<file path="src/rtl/wb_shared_bus.sv">
// Wishbone shared-bus interconnect: N masters share one slave-side bus.
// Round-robin arbiter (grant_o is the arbiter state: 0 = idle, one-hot =
// owner), mask/base address decode with lowest-index priority, error
// termination for unmapped addresses and a watchdog for hung slaves.
//
// Handshake: a master owns a transfer while cyc and stb are high; the
// transfer completes in the cycle the routed slave (or the interconnect
// itself) returns ack, err or rty. cyc held high keeps bus ownership across
// multiple transfers and bursts.
module wb_shared_bus #(
  parameter int unsigned NUM_MASTERS    = 2,
  parameter int unsigned NUM_SLAVES     = 2,
  parameter int unsigned ADDR_WIDTH     = 23,
  parameter int unsigned DATA_WIDTH     = 8,
  parameter logic [NUM_SLAVES*ADDR_WIDTH-1:0] SLAVE_BASE = {23'h000000, 23'h000000},
  parameter logic [NUM_SLAVES*ADDR_WIDTH-1:0] SLAVE_MASK = {23'h7FFFF8, 23'h000000},
  parameter int unsigned TIMEOUT_CYCLES = 255
) (
  input  logic                             clk_i,
  input  logic                             rst_ni,
  input  logic [NUM_MASTERS-1:0]           wbm_cyc_i,
  input  logic [NUM_MASTERS-1:0]           wbm_stb_i,
  input  logic [NUM_MASTERS*ADDR_WIDTH-1:0] wbm_adr_i,
  input  logic [NUM_MASTERS-1:0]           wbm_we_i,
  input  logic [NUM_MASTERS-1:0]           wbm_sel_i,
  input  logic [NUM_MASTERS*DATA_WIDTH-1:0] wbm_dat_i,
  input  logic [NUM_MASTERS*3-1:0]         wbm_cti_i,
  input  logic [NUM_MASTERS*2-1:0]         wbm_bte_i,
  output logic [NUM_MASTERS-1:0]           wbm_ack_o,
  output logic [NUM_MASTERS-1:0]           wbm_err_o,
  output logic [NUM_MASTERS-1:0]           wbm_rty_o,
  output logic [NUM_MASTERS*DATA_WIDTH-1:0] wbm_dat_o,
  output logic [NUM_SLAVES-1:0]            wbs_cyc_o,
  output logic [NUM_SLAVES-1:0]            wbs_stb_o,
  output logic [ADDR_WIDTH-1:0]            wbs_adr_o,
  output logic                             wbs_we_o,
  output logic                             wbs_sel_o,
  output logic [DATA_WIDTH-1:0]            wbs_dat_o,
  output logic [2:0]                       wbs_cti_o,
  output logic [1:0]                       wbs_bte_o,
  input  logic [NUM_SLAVES-1:0]            wbs_ack_i,
  input  logic [NUM_SLAVES-1:0]            wbs_err_i,
  input  logic [NUM_SLAVES-1:0]            wbs_rty_i,
  input  logic [NUM_SLAVES*DATA_WIDTH-1:0] wbs_dat_i,
  output logic [NUM_MASTERS-1:0]           grant_o
);

  localparam int MW  = (NUM_MASTERS > 1) ? $clog2(NUM_MASTERS) : 1;
  localparam int WDW = (TIMEOUT_CYCLES > 0) ? $clog2(TIMEOUT_CYCLES + 1) : 1;
  // Expiry fires in the cycle the count would reach TIMEOUT_CYCLES.
  localparam logic [WDW-1:0] WD_LAST = (TIMEOUT_CYCLES > 0) ? WDW'(TIMEOUT_CYCLES - 1) : '0;

  logic [NUM_MASTERS-1:0] grant_q, grant_d;
  logic [MW-1:0]          last_q, last_d;
  logic [WDW-1:0]         wdog_q, wdog_d;
  logic                   pend_q, pend_d;

  logic                   owned;
  logic [MW-1:0]          owner;
  logic                   o_cyc, o_stb, o_we, o_sel;
  logic [ADDR_WIDTH-1:0]  o_adr;
  logic [DATA_WIDTH-1:0]  o_dat;
  logic [2:0]             o_cti;
  logic [1:0]             o_bte;
  logic [NUM_SLAVES-1:0]  hit;
  logic                   any_hit;
  logic                   s_ack, s_err, s_rty;
  logic [DATA_WIDTH-1:0]  s_dat;
  logic                   waiting, expire, miss;
  int                     base, tgt;
  logic                   found;

  // Select the owning master's request signals (all zero when idle).
  always_comb begin
    owned = |grant_q;
    owner = '0;
    o_cyc = 1'b0;
    o_stb = 1'b0;
    o_we  = 1'b0;
    o_sel = 1'b0;
    o_adr = '0;
    o_dat = '0;
    o_cti = '0;
    o_bte = '0;
    for (int m = 0; m < NUM_MASTERS; m++) begin
      if (grant_q[m]) begin
        owner = MW'(m);
        o_cyc = wbm_cyc_i[m];
        o_stb = wbm_stb_i[m];
        o_we  = wbm_we_i[m];
        o_sel = wbm_sel_i[m];
        o_adr = wbm_adr_i[m*ADDR_WIDTH +: ADDR_WIDTH];
        o_dat = wbm_dat_i[m*DATA_WIDTH +: DATA_WIDTH];
        o_cti = wbm_cti_i[m*3 +: 3];
        o_bte = wbm_bte_i[m*2 +: 2];
      end
    end
  end

  // Address decode and response pick-up from the single hit slave.
  always_comb begin
    hit     = '0;
    any_hit = 1'b0;
    s_ack   = 1'b0;
    s_err   = 1'b0;
    s_rty   = 1'b0;
    s_dat   = '0;
    for (int s = 0; s < NUM_SLAVES; s++) begin
      if (!any_hit && ((o_adr & SLAVE_MASK[s*ADDR_WIDTH +: ADDR_WIDTH]) ==
                       SLAVE_BASE[s*ADDR_WIDTH +: ADDR_WIDTH])) begin
        hit[s]  = 1'b1;
        any_hit = 1'b1;
      end
    end
    for (int s = 0; s < NUM_SLAVES; s++) begin
      if (hit[s] && o_cyc) begin
        s_ack = wbs_ack_i[s];
        s_err = wbs_err_i[s];
        s_rty = wbs_rty_i[s];
        s_dat = wbs_dat_i[s*DATA_WIDTH +: DATA_WIDTH];
      end
    end
    waiting = o_cyc && o_stb && any_hit && !(s_ack || s_err || s_rty);
    expire  = (TIMEOUT_CYCLES > 0) && waiting && (wdog_q == WD_LAST);
    miss    = o_cyc && o_stb && !any_hit;
  end

  // Drive slave-side shared bus and route the response to the owner only.
  always_comb begin
    wbs_cyc_o = (o_cyc && !expire) ? hit : '0;
    wbs_stb_o = (o_stb && !expire) ? hit : '0;
    wbs_adr_o = o_adr;
    wbs_we_o  = o_we;
    wbs_sel_o = o_sel;
    wbs_dat_o = o_dat;
    wbs_cti_o = o_cti;
    wbs_bte_o = o_bte;
    wbm_ack_o = '0;
    wbm_err_o = '0;
    wbm_rty_o = '0;
    wbm_dat_o = '0;
    for (int m = 0; m < NUM_MASTERS; m++) begin
      if (grant_q[m]) begin
        wbm_ack_o[m] = s_ack;
        wbm_err_o[m] = s_err || pend_q || expire;
        wbm_rty_o[m] = s_rty;
        wbm_dat_o[m*DATA_WIDTH +: DATA_WIDTH] = s_dat;
      end
    end
    grant_o = grant_q;
  end

  // Round-robin decision when idle or when the owner drops cyc; the search
  // starts one past the most recent owner so handover has no idle cycle.
  always_comb begin
    grant_d = grant_q;
    last_d  = last_q;
    base    = int'(last_q);
    tgt     = 0;
    found   = 1'b0;
    if (!owned || !o_cyc) begin
      if (owned) begin
        last_d = owner;
        base   = int'(owner);
      end
      grant_d = '0;
      for (int k = 1; k <= NUM_MASTERS; k++) begin
        tgt = base + k;
        if (tgt >= NUM_MASTERS) tgt = tgt - NUM_MASTERS;
        for (int m = 0; m < NUM_MASTERS; m++) begin
          if (!found && (m == tgt) && wbm_cyc_i[m]) begin
            grant_d[m] = 1'b1;
            found      = 1'b1;
          end
        end
      end
    end
  end

  // Watchdog counts unanswered strobe cycles; decode-miss error is delayed
  // one cycle and cannot re-arm while it is being driven.
  always_comb begin
    if (!waiting || expire) wdog_d = '0;
    else                    wdog_d = wdog_q + WDW'(1);
    pend_d = miss && !pend_q;
  end

  // Arbiter, watchdog and error-flag state.
  always_ff @(posedge clk_i or negedge rst_ni) begin
    if (!rst_ni) begin
      grant_q <= '0;
      last_q  <= MW'(NUM_MASTERS - 1);
      wdog_q  <= '0;
      pend_q  <= 1'b0;
    end else begin
      grant_q <= grant_d;
      last_q  <= last_d;
      wdog_q  <= wdog_d;
      pend_q  <= pend_d;
    end
  end

endmodule

</file>
<file path="config.mk">
export PLATFORM = ihp-sg13g2
export DESIGN_NAME = wb_shared_bus
export DESIGN_NICKNAME = d
export VERILOG_FILES = /design/src/rtl/wb_shared_bus.sv
export SDC_FILE = /design/constraint.sdc
export NUM_CORES = 1
export LEC_CHECK = 0
export BUFFER_PORTS_ARGS = -buffer_cell sg13g2_buf_2
export CAP_MARGIN = 25
export CORE_MARGIN = 30
export CORE_UTILIZATION = 34
export DETAILED_ROUTE_END_ITERATION = 8
export MAX_ROUTING_LAYER = Metal4
export PLACE_DENSITY = 0.81
export SYNTH_ARGS = -nofsm -noshare
export SYNTH_HDL_FRONTEND = slang
export SYNTH_SLANG_ARGS = --single-unit
export TNS_END_PERCENT = 20
</file>
<file path="constraint.sdc">
create_clock -name clk_i -period 1 [get_ports clk_i]
set_input_delay 0.05 -clock clk_i [delete_from_list [all_inputs] [get_ports clk_i]]
set_output_delay 0.05 -clock clk_i [all_outputs]
set_load 0.005 [all_outputs]
</file>
==> metrics.cfg, run 1 <==
[grt]
grt_pass1_wl_um = 14300
grt_pass1_vias = 1730
grt-ovfl-total = 0
grt_max_degree = 9
antenna_found_initial = 0
track_usage = 0.0985

[timing]
rsz0062_at_grt = true
setup_viol = 24
drv_fanout = 0
slew_violations = 0
hold_slack_ns = 0.0790
fmax_mhz = 883
relSlewSlack = 0.911
worst_pin_slew_ns = 0.223
period_share = 1.13
final.setup.worst_slack_ns = -0.132
skew_ns = 0.00261
finalCriticalPeriod_ns = 1.13
hold_viol_final = 0

[placed_design]
post-place-ws_ns = 0.0232
portBuffers = 156
placedInstanceArea_um2 = 3570
dpl.hpwl_um = 9400
place_congestion = 0.819

[outcome]
outcome = complete, but fails checks
violations = setup timing

[clocking]
path_clk_slew_ns = 0.04
clock-root-buffer = buf_4
clk_path_buf_depth = 2
clock_latency_ns = 0.17
clock_sinks = 11
cts_tree = done
cts_hold_buf = 0
cts_buffers = 3
htree_levels = 1

[min_path]
whs_path_depth = 3
worstHoldPathType = input pin to flop
min_from = wbm_cyc_i[0]
hold-path-endpoint = grant_o[0]

[drt]
dr_wl_metal3_um = 5120
metal2Wirelength_um = 5180
wl_um = 10400
drc = 0
final_antenna_net_count = 0
dr.pass1.iters = 4
routed-via-count = 1787
wl_metal4_um = 118
drt-initial-drc-count = 73
routedWlPerCell_um = 28.2
vias_per_cell = 4.84

[synth]
yosysWarnings = 1
synth.distinct_cells = 21
syn_area_um2 = 2030
ys_top_cells_by_area = dfrbpq_1, a22oi_1, inv_1
synth-seq-cells = 11
yosysTopAreaCell = dfrbpq_1
ys_seq_area_frac = 0.266
postSynthCellCount = 185
avgSynthCellArea_um2 = 11.0
yosysTopAreaCellShare = 0.266

[power]
ir_drop_mv = 4.59
seq_power_share = 0.417
cellPowerDensity_nw_per_um2 = 393
p_int_mw = 1.09
clock_power_share = 0.134
combPwrFrac = 0.449
p_total_mw = 1.50
p_sw_frac = 0.270
power_leakage_nw = 155
p_sw_uw = 405

[critical_path]
crit_type = flop to primary output
r2r_cells = 7
critical_path_arrival_ns = 1.08
cp_num_buf_inv = 2
worst_path_max_delay_cell = dfrbpq_1
critical_path_required_ns = 0.95
r2r-start = wdog_q[4]
crit_chain = and4_2 -> and3_1 -> nand4_1 -> buf_2 -> and2_1 -> buf_2
crit_path_end_kind = primary output
ff2ff_setup_slack_ns = -0.01
critPathMostFrequentCell = buf_2
cp-start-kind = flop
cp_max_fo = 3
cp_top_family = simple AND/OR/NAND/NOR gates
max_stage_delay_ns = 0.19
r2r_end = wdog_q[7]
path_depth = 6

[job]
cap_violations = 0

[finish]
final_util = 0.656
nNetsFinal = 474
postLayoutCellArea_um2 = 3810
drive_gt1_frac = 0.499
syn_to_final_growth_pct = 88.0
antenna-diode-count = 0

[floorplanning]
floorplan.rows = 20
io_pins = 170
die_w_um = 137
start_util = 0.349
fp.dieArea_um2 = 18800
die_y_um = 137
coreArea_um2 = 5810
taps = 0

per-stage QoR:
step | instances | TNS, ns
after floorplan | 186 | 0
after global placement | 356 | 0
after detailed placement | 356 | 0
after CTS | 364 | -1.31
after global routing | 369 | -4.53
final | 369 | -0.963
state kept, by name, summed over array words and instances (netlist names):
name and cells:
grant_o 2, last_q 1, wdog_q 8
power by group through the flow:
stage / sequential (mW) / clock, mW / combinational, mW
4_1_cts: 0.622 / 0.210 / 0.640
6_report: 0.625 / 0.201 / 0.672
3_3_place_gp: 0.627 / 0 / 0.601
3_5_place_dp: 0.628 / 0 / 0.611
5_1_grt: 0.626 / 0.223 / 0.731
2_1_floorplan: 0.626 / 0 / 0.224
how the worst max path moves through the flow:
stage | from | slack, ns | endpoint
floorplan | wdog_q[1] | 0.08 | wbm_err_o[0]
global placement | wdog_q[4] | 0.05 | wbm_err_o[1]
detailed placement | wdog_q[4] | 0.02 | wbm_err_o[1]
CTS | wdog_q[4] | -0.16 | wbs_stb_o[0]
global route | grant_o[1] | -0.21 | wbs_stb_o[0]
finish | wdog_q[4] | -0.13 | wbs_stb_o[0]
routing by layer:
| metal | part of all wire | GRT usage |
|---|---|---|
| Metal5 | 0 | - |
| Metal3 | 0.49 | 0.126 |
| Metal4 | 0.011 | 0.00165 |
| Metal2 | 0.50 | 0.160 |
worst register-to-register path, stage delays in order (launching register included):
cell      delay [ns]
dfrbpq_1        0.19
and4_2          0.19
and3_1          0.13
buf_1           0.07
buf_1           0.06
buf_1           0.07
nand3b_1        0.08
a21oi_1         0.09
logic make-up after synthesis:
group | count (synthesis) | share of synthesized area
AOI/OAI and AO/OA | 57 | 0.292
DFF | 11 | 0.266
other | 1 | 0.00358
xor gates and xnor gates | 4 | 0.0287
and+or+nand+nor | 55 | 0.241
buffers and inverters | 57 | 0.168
cells in the final DEF, fill, tap and decap left out, types with 3 or more instances in the layout:
cell / instances
and2_1: 22
nand2_1: 8
nor2_1: 8
a22oi_1: 42
a21oi_1: 7
buf_4: 6
buf_2: 164
inv_1: 44
nor2b_1: 3
buf_1: 21
o21ai_1: 5
dfrbpq_1: 9
a21oi_2: 3
buf_8: 5
layout make-up:
| cell class | instances | area [um2] |
|---|---|---|
| Timing Repair Buffer | 193 | 1800 |
| Sequential cell | 11 | 543 |
| Tie cell | 2 | 14.5 |
| Clock buffer | 3 | 43.5 |
| Fill cell | 315 | 2000 |
| Inverter | 43 | 234 |
| Clock inverter | 1 | 5.44 |
| Multi-Input combinational cell | 116 | 1170 |
cell usage after synthesis (all sizes together):
cell,n
a21oi,10
dfrbpq,11
nand2,8
and3,2
nand3,2
and4,1
tielo,1
xnor2,2
nor2,10
nand4,2
buf,14
nand2b,2
o21ai,5
a22oi,42
nand3b,1
inv,43
xor2,2
and2,22
nor2b,3
nor3,2
repair_timing:
action | 4_1_cts | 5_1_grt
pin swaps | 0 | 5
setup buffers | 4 | 6
endpoints found under the setup margin | 50 | 66
gates resized for setup | 17 | 11
(Power assumes the default switching activity.)
==> inputs of run 2 (changes only) <==
ABC_AREA = 1   (was default)
CORE_UTILIZATION = 36   (was 34)
PLACE_DENSITY = 0.82   (was 0.81)
RECOVER_POWER = 25   (was default)
==> metrics.cfg, run 2 <==
[floorplanning]
floorplan.rows = 20  ; unchanged
taps = 0  ; unchanged
die_y_um = 139  ; +1.3%
die_w_um = 139  ; +1.3%
start_util = 0.379  ; +0.0301
fp.dieArea_um2 = 19300  ; +2.5%
io_pins = 170  ; unchanged
coreArea_um2 = 5910  ; +1.9%

[placed_design]
dpl.hpwl_um = 9630  ; +2.5%
placedInstanceArea_um2 = 3720  ; +4.2%
place_congestion = 0.812  ; -0.85%
dp_cells = 395  ; +11%
portBuffers = 156  ; unchanged

[critical_path]
critical_path_required_ns = 0.95  ; about the same
r2r-start = grant_o[1]
crit_path_end_kind = primary output
worst_path_max_delay_cell = dfrbpq_2
crit_type = flop to primary output
crit_chain = inv_4 -> nand3_1 -> buf_2 -> a21oi_2 -> nand3_1 -> a21oi_1 -> buf_2
cp-start-kind = flop
max_stage_delay_ns = 0.20  ; about the same
critical_path_arrival_ns = 1.09  ; about the same
cp_num_buf_inv = 3  ; +1
cp_top_family = simple AND/OR/NAND/NOR gates
startpoint = grant_o[1]
cp_max_fo = 4  ; +1

[timing]
slew_violations = 0  ; unchanged
drv_fanout = 0  ; unchanged
skew_ns = 0.00471  ; +0.00210 ns
period_share = 1.14  ; +0.0102
worst_pin_slew_ns = 0.161  ; -0.0622 ns
relSlewSlack = 0.936  ; +0.0248
final.setup.worst_slack_ns = -0.143  ; -0.0102 ns
setup_viol = 23  ; -4.2%
finalCriticalPeriod_ns = 1.14  ; +0.0102 ns
rsz0062_at_grt = true
hold_viol_final = 0  ; unchanged
fmax_mhz = 875  ; -0.89%

[drt]
drc = 0  ; unchanged
vias_per_cell = 4.63  ; -4.5%
wl_um = 11100  ; +6.8%
routed-via-count = 1934  ; +8.2%
final_antenna_net_count = 0  ; unchanged
routedWlPerCell_um = 26.6  ; -5.7%
drt-initial-drc-count = 99  ; +36%
dr.pass1.iters = 4  ; unchanged

[min_path]
min_from = wbm_cyc_i[1]
worstHoldPathType = input pin to flop

[synth]
yosysTopAreaCellShare = 0.240  ; -0.0258
ys_seq_area_frac = 0.240  ; -0.0258
ys_top_cells_by_area = dfrbpq_1, nand2_1, o21ai_1
synth-seq-cells = 11  ; unchanged
yosys-top-cells-count = inv_1, nand2_1, o21ai_1
syn_area_um2 = 2240  ; +11%
synth.distinct_cells = 20  ; -4.8%
yosysWarnings = 1  ; unchanged
avgSynthCellArea_um2 = 9.71  ; -11%
yosysMostFrequentCell = inv_1
yosysTopAreaCell = dfrbpq_1
postSynthCellCount = 231  ; +25%
yosys_most_used_dff = dfrbpq_1

[grt]
grt_pass1_vias = 1961  ; +13%
antenna_found_initial = 0  ; unchanged
grt_max_degree = 9  ; unchanged
grt-ovfl-total = 0  ; unchanged
grt_pass1_wl_um = 15500  ; +8.4%
track_usage = 0.103  ; +0.00471

[clocking]
clock_sinks = 11  ; unchanged
clk_path_buf_depth = 2  ; unchanged
path_clk_slew_ns = 0.05  ; about the same
clock_latency_ns = 0.18  ; about the same
htree_levels = 1  ; unchanged
cts_buffers = 3  ; unchanged
cts_hold_buf = 0  ; unchanged
cts_tree = done
clock-root-buffer = buf_4

[finish]
nNetsFinal = 523  ; +10%
largest_reg_flops = 8  ; unchanged
drive_gt1_frac = 0.505  ; +0.00614
mostFrequentLayoutCells = buf_2, inv_1, nand2_1
final_cells = 418  ; +13%
multiInputGateArea_um2 = 1320  ; +13%
final_common_cell = buf_2
postLayoutCellArea_um2 = 4120  ; +8.1%
antenna-diode-count = 0  ; unchanged
fillCellCount = 320  ; +1.6%
seqCellArea_um2 = 550  ; +1.3%
syn_to_final_growth_pct = 83.7
top_register = wdog_q

[power]
cellPowerDensity_nw_per_um2 = 480  ; +22%
power_leakage_nw = 142  ; -8.7%
ir_drop_mv = 8.07  ; +76%

[outcome]
outcome = complete, but fails checks
violations = setup timing

[job]
cap_violations = 0  ; unchanged

run 2: cell types whose count changed after synthesis, sizes merged, moves of 2 or more:
cell and change:
nand2 +46, a22oi -42, o21ai +36, nor2 +21, and2 -20, inv +14, a21oi -5, and3 -2
nand3 +2, nand4 -2, nor3 -2, xnor2 +2
run 2: what timing repair did:
item	4_1_cts	5_1_grt
endpoints found under the hold margin	0	0
pin swaps	6	3
setup buffers	19	5
setup endpoints to repair	52	64
resized for setup	34	17
run 2: metrics by stage:
stage               hold WS, ns  setup WS (ns)  power [mW]  TNS (ns)   util
floorplan                 0.147          0.159        1.02         0      -
finish                   0.0774         -0.143        1.98     -1.80  0.696
global placement          0.249         0.0495        1.56         0  0.629
detailed placement        0.252         0.0445        1.58         0  0.629
CTS                      0.0669        -0.0681        1.90    -0.742  0.682
global route             0.0776         -0.210        2.11     -3.74  0.696
run 2: per-layer routing:
| metal | up-vias | routed length (um) | global-route usage |
|---|---|---|---|
| Metal5 | - | 0 | - |
| Metal4 | 0 | 339 | 0 |
| Metal3 | 44 | 5100 | 0.123 |
| Metal1 | 1062 | - | - |
| Metal2 | 828 | 5680 | 0.182 |
run 2: kinds of logic after synthesis:
family	share of synthesized area
compound gates	0.186
xor+xnor	0.0388
buf+inv	0.191
flops	0.240
other cells	0.00324
simple gates	0.341
run 2: where the power goes:
part | switching, mW | internal (mW) | total, mW
clock network | 0.106 | 0.114 | 0.220
logic | 0.539 | 0.554 | 1.09
registers | 0.0175 | 0.647 | 0.665
total | 0.663 | 1.31 | 1.98
run 2: path summary, 6_finish.rpt:
| check | end | slack, ns | depth (start not counted) |
|---|---|---|---|
| setup / recovery | wbm_err_o[0] | -0.14 | 7 |
| hold / removal | grant_o[1] | 0.08 | 3 |
| setup reg to reg | grant_o[0] | -0.10 | 11 |
| hold reg to reg | wdog_q[0] | 0.29 | 1 |
| max in group asynchronous | wdog_q[4] | 0.61 | 2 |
| min in group asynchronous | wdog_q[1] | 0.16 | 1 |
run 2: worst register-to-register path: stages, from the launching register on:
cell and delay, ns:
dfrbpq_2 0.20, inv_4 0.03, nand3_1 0.11, buf_1 0.11
nand2_2 0.05, nand2_2 0.07, buf_1 0.08, buf_1 0.08
buf_1 0.07, buf_1 0.07, buf_1 0.07, o21ai_1 0.03
run 2: cell type report:
cell class,count,share of cell area
Timing Repair Buffer,196,0.453
Multi-Input combinational cell,148,0.322
Sequential cell,11,0.133
Inverter,57,0.0767
Clock buffer,3,0.0106
Tie cell,2,0.00352
Clock inverter,1,0.00132
==> inputs of run 3 (changes only) <==
CORE_UTILIZATION = 29   (was 36)
MAX_ROUTING_LAYER = default   (was Metal4)
PLACE_DENSITY = 0.68   (was 0.82)
==> metrics.cfg, run 3 (synthesized netlist as in run 2, its figures left out) <==
[outcome]
outcome = complete, but fails checks
violations = setup timing

[floorplanning]
taps = 0  ; unchanged
io_pins = 170  ; unchanged
coreArea_um2 = 7600  ; +28%
floorplan.rows = 23  ; +15%
start_util = 0.295  ; -0.0839
die_w_um = 148  ; +6.5%
fp.dieArea_um2 = 21900  ; +13%
die_y_um = 148  ; +6.5%

[critical_path]
crit_chain = nand3_1 -> buf_2 -> nand2_2 -> nand2_2 -> buf_8 -> nor2_2 -> buf_2
critical_path_required_ns = 0.95  ; about the same
worst_path_max_delay_cell = dfrbpq_2
cp-start-kind = flop
critical_path_arrival_ns = 0.98  ; -0.11 ns
crit_type = flop to primary output
max_stage_delay_ns = 0.22  ; +0.02 ns
cp_top_family = simple AND/OR/NAND/NOR gates
cp_max_fo = 8  ; +4
ff2ff_setup_slack_ns = 0.07  ; +0.17 ns
crit_path_end_kind = primary output
cp_num_buf_inv = 3  ; unchanged

[clocking]
clock_latency_ns = 0.17  ; about the same
clock-root-buffer = buf_4
cts_hold_buf = 0  ; unchanged
path_clk_slew_ns = 0.04  ; about the same
clk_path_buf_depth = 2  ; unchanged
htree_levels = 1  ; unchanged
cts_tree = done
clock_sinks = 11  ; unchanged
cts_buffers = 3  ; unchanged

[grt]
use_metal2 = 0.152  ; -0.0291
track_usage = 0.0611  ; -0.0420
antenna_found_initial = 0  ; unchanged
grt-ovfl-total = 0  ; unchanged
grtUsagemetal3 = 0.0978  ; -0.0247
grt_pass1_wl_um = 14200  ; -8.5%
grt_max_degree = 9  ; unchanged
use_metal4 = 0  ; unchanged
grt_pass1_vias = 1798  ; -8.3%
busiest_layer = Metal2

[job]
cap_violations = 0  ; unchanged

[power]
power_leakage_nw = 247  ; +74%
p_sw_uw = 626  ; -5.6%
seq_power_share = 0.353  ; +0.017
p_total_mw = 1.90  ; -4.0%
ir_drop_mv = 5.51  ; -32%
p_sw_frac = 0.330  ; -0.00541
combPwrFrac = 0.537  ; -0.015
cellPowerDensity_nw_per_um2 = 474  ; -1.3%
clock_power_share = 0.111  ; about the same
p_int_mw = 1.27  ; -3.3%

[timing]
fmax_mhz = 970  ; +11%
drv_fanout = 0  ; unchanged
final.setup.worst_slack_ns = -0.0307  ; +0.112 ns
finalCriticalPeriod_ns = 1.03  ; -0.112 ns
relSlewSlack = 0.929  ; -0.00714
slew_violations = 0  ; unchanged
rsz0062_at_grt = true
worst_pin_slew_ns = 0.179  ; +0.0179 ns
tns_ns = -0.301  ; +1.50 ns
skew_ns = 0.00112  ; -0.00358 ns
hold_viol_final = 0  ; unchanged
setup_viol = 14  ; -39%
period_share = 1.03  ; -0.112

[placed_design]
dp_cells = 394  ; -0.25%
dpl.hpwl_um = 9520  ; -1.2%
place_congestion = 0.641  ; -21%
portBuffers = 156  ; unchanged
placedInstanceArea_um2 = 3710  ; -0.15%

[drt]
metal2Wirelength_um = 5900  ; +3.8%
dr_wl_metal3_um = 4650  ; -8.9%
routedWlPerCell_um = 26.3  ; -1.1%
wl_metal4_um = 88  ; -74%
vias_per_cell = 4.49  ; -2.9%
routed-via-count = 1815  ; -6.2%
wl_um = 10600  ; -4.4%
final_antenna_net_count = 0  ; unchanged
drc = 0  ; unchanged
drt-initial-drc-count = 110  ; +11%
dr.pass1.iters = 4  ; unchanged

[finish]
syn_to_final_growth_pct = 78.5
final_cells = 404  ; -3.3%
postLayoutCellArea_um2 = 4000  ; -2.8%
top_register = wdog_q
fillCellCount = 488  ; +53%
antenna-diode-count = 0  ; unchanged
drive_gt1_frac = 0.525  ; +0.0200
largest_reg_flops = 8  ; unchanged
mostFrequentLayoutCells = buf_2, inv_1, nand2_1
final_common_cell = buf_2
nNetsFinal = 509  ; -2.7%

[min_path]
worstHoldPathType = input pin to flop

-- run 3: worst register-to-register path, stage delays in order (launching register included) --
cell      delay, ns
dfrbpq_2       0.21
inv_4          0.04
nand2_2        0.05
o21ai_1        0.13
buf_1          0.11
nand3b_1       0.09
buf_4          0.12
nor2_2         0.06
-- run 3: power by group through the flow --
stage	clock network (mW)	logic, mW	registers, mW
floorplan	0	0.357	0.666
global placement	0	0.887	0.669
detailed placement	0	0.904	0.669
CTS	0.217	1.00	0.667
global route	0.231	1.12	0.672
finish	0.210	1.02	0.669
-- run 3: metal layers --
metal / vias to the layer above / part of all wire
Metal5: - / 0
Metal3: 14 / 0.44
Metal1: 1032 / -
Metal4: 0 / 0.0083
Metal2: 769 / 0.55
-- run 3: path summary, 6_finish.rpt --
check | endpoint | depth (start not counted) | from
max | wbm_dat_o[2] | 7 | grant_o[0]
min | grant_o[0] | 3 | wbm_cyc_i[0]
max reg2reg | wdog_q[6] | 7 | grant_o[1]
min reg2reg | last_q | 2 | last_q
max in group asynchronous | last_q | 2 | rst_ni
min in group asynchronous | wdog_q[5] | 1 | rst_ni
-- run 3: cell type report --
type,instances,area (um2),share of cell area
clock buffer,3,43.5,0.0109
clock inverter,1,5.44,0.00136
inverter,57,316,0.0789
multi-input combinational,148,1340,0.335
sequential,11,548,0.137
tie,2,14.5,0.00363
timing repair buffer,182,1730,0.433
-- run 3: metrics by stage --
step / hold WS (ns) / worst slack [ns] / util
2_1_floorplan: 0.147 / 0.159 / -
3_3_place_gp: 0.258 / 0.0330 / 0.489
3_5_place_dp: 0.275 / -0.0359 / 0.489
4_1_cts: 0.0933 / -0.0394 / 0.520
5_1_grt: 0.116 / -0.0919 / 0.527
6_report: 0.100 / -0.0307 / 0.527
-- run 3: timing repair --
| item | in CTS | in global routing |
|---|---|---|
| pin swaps | 2 | 3 |
| setup endpoints to repair | 52 | 64 |
| setup buffers | 5 | 1 |
| cloned | 0 | 0 |
| gates resized for setup | 38 | 11 |
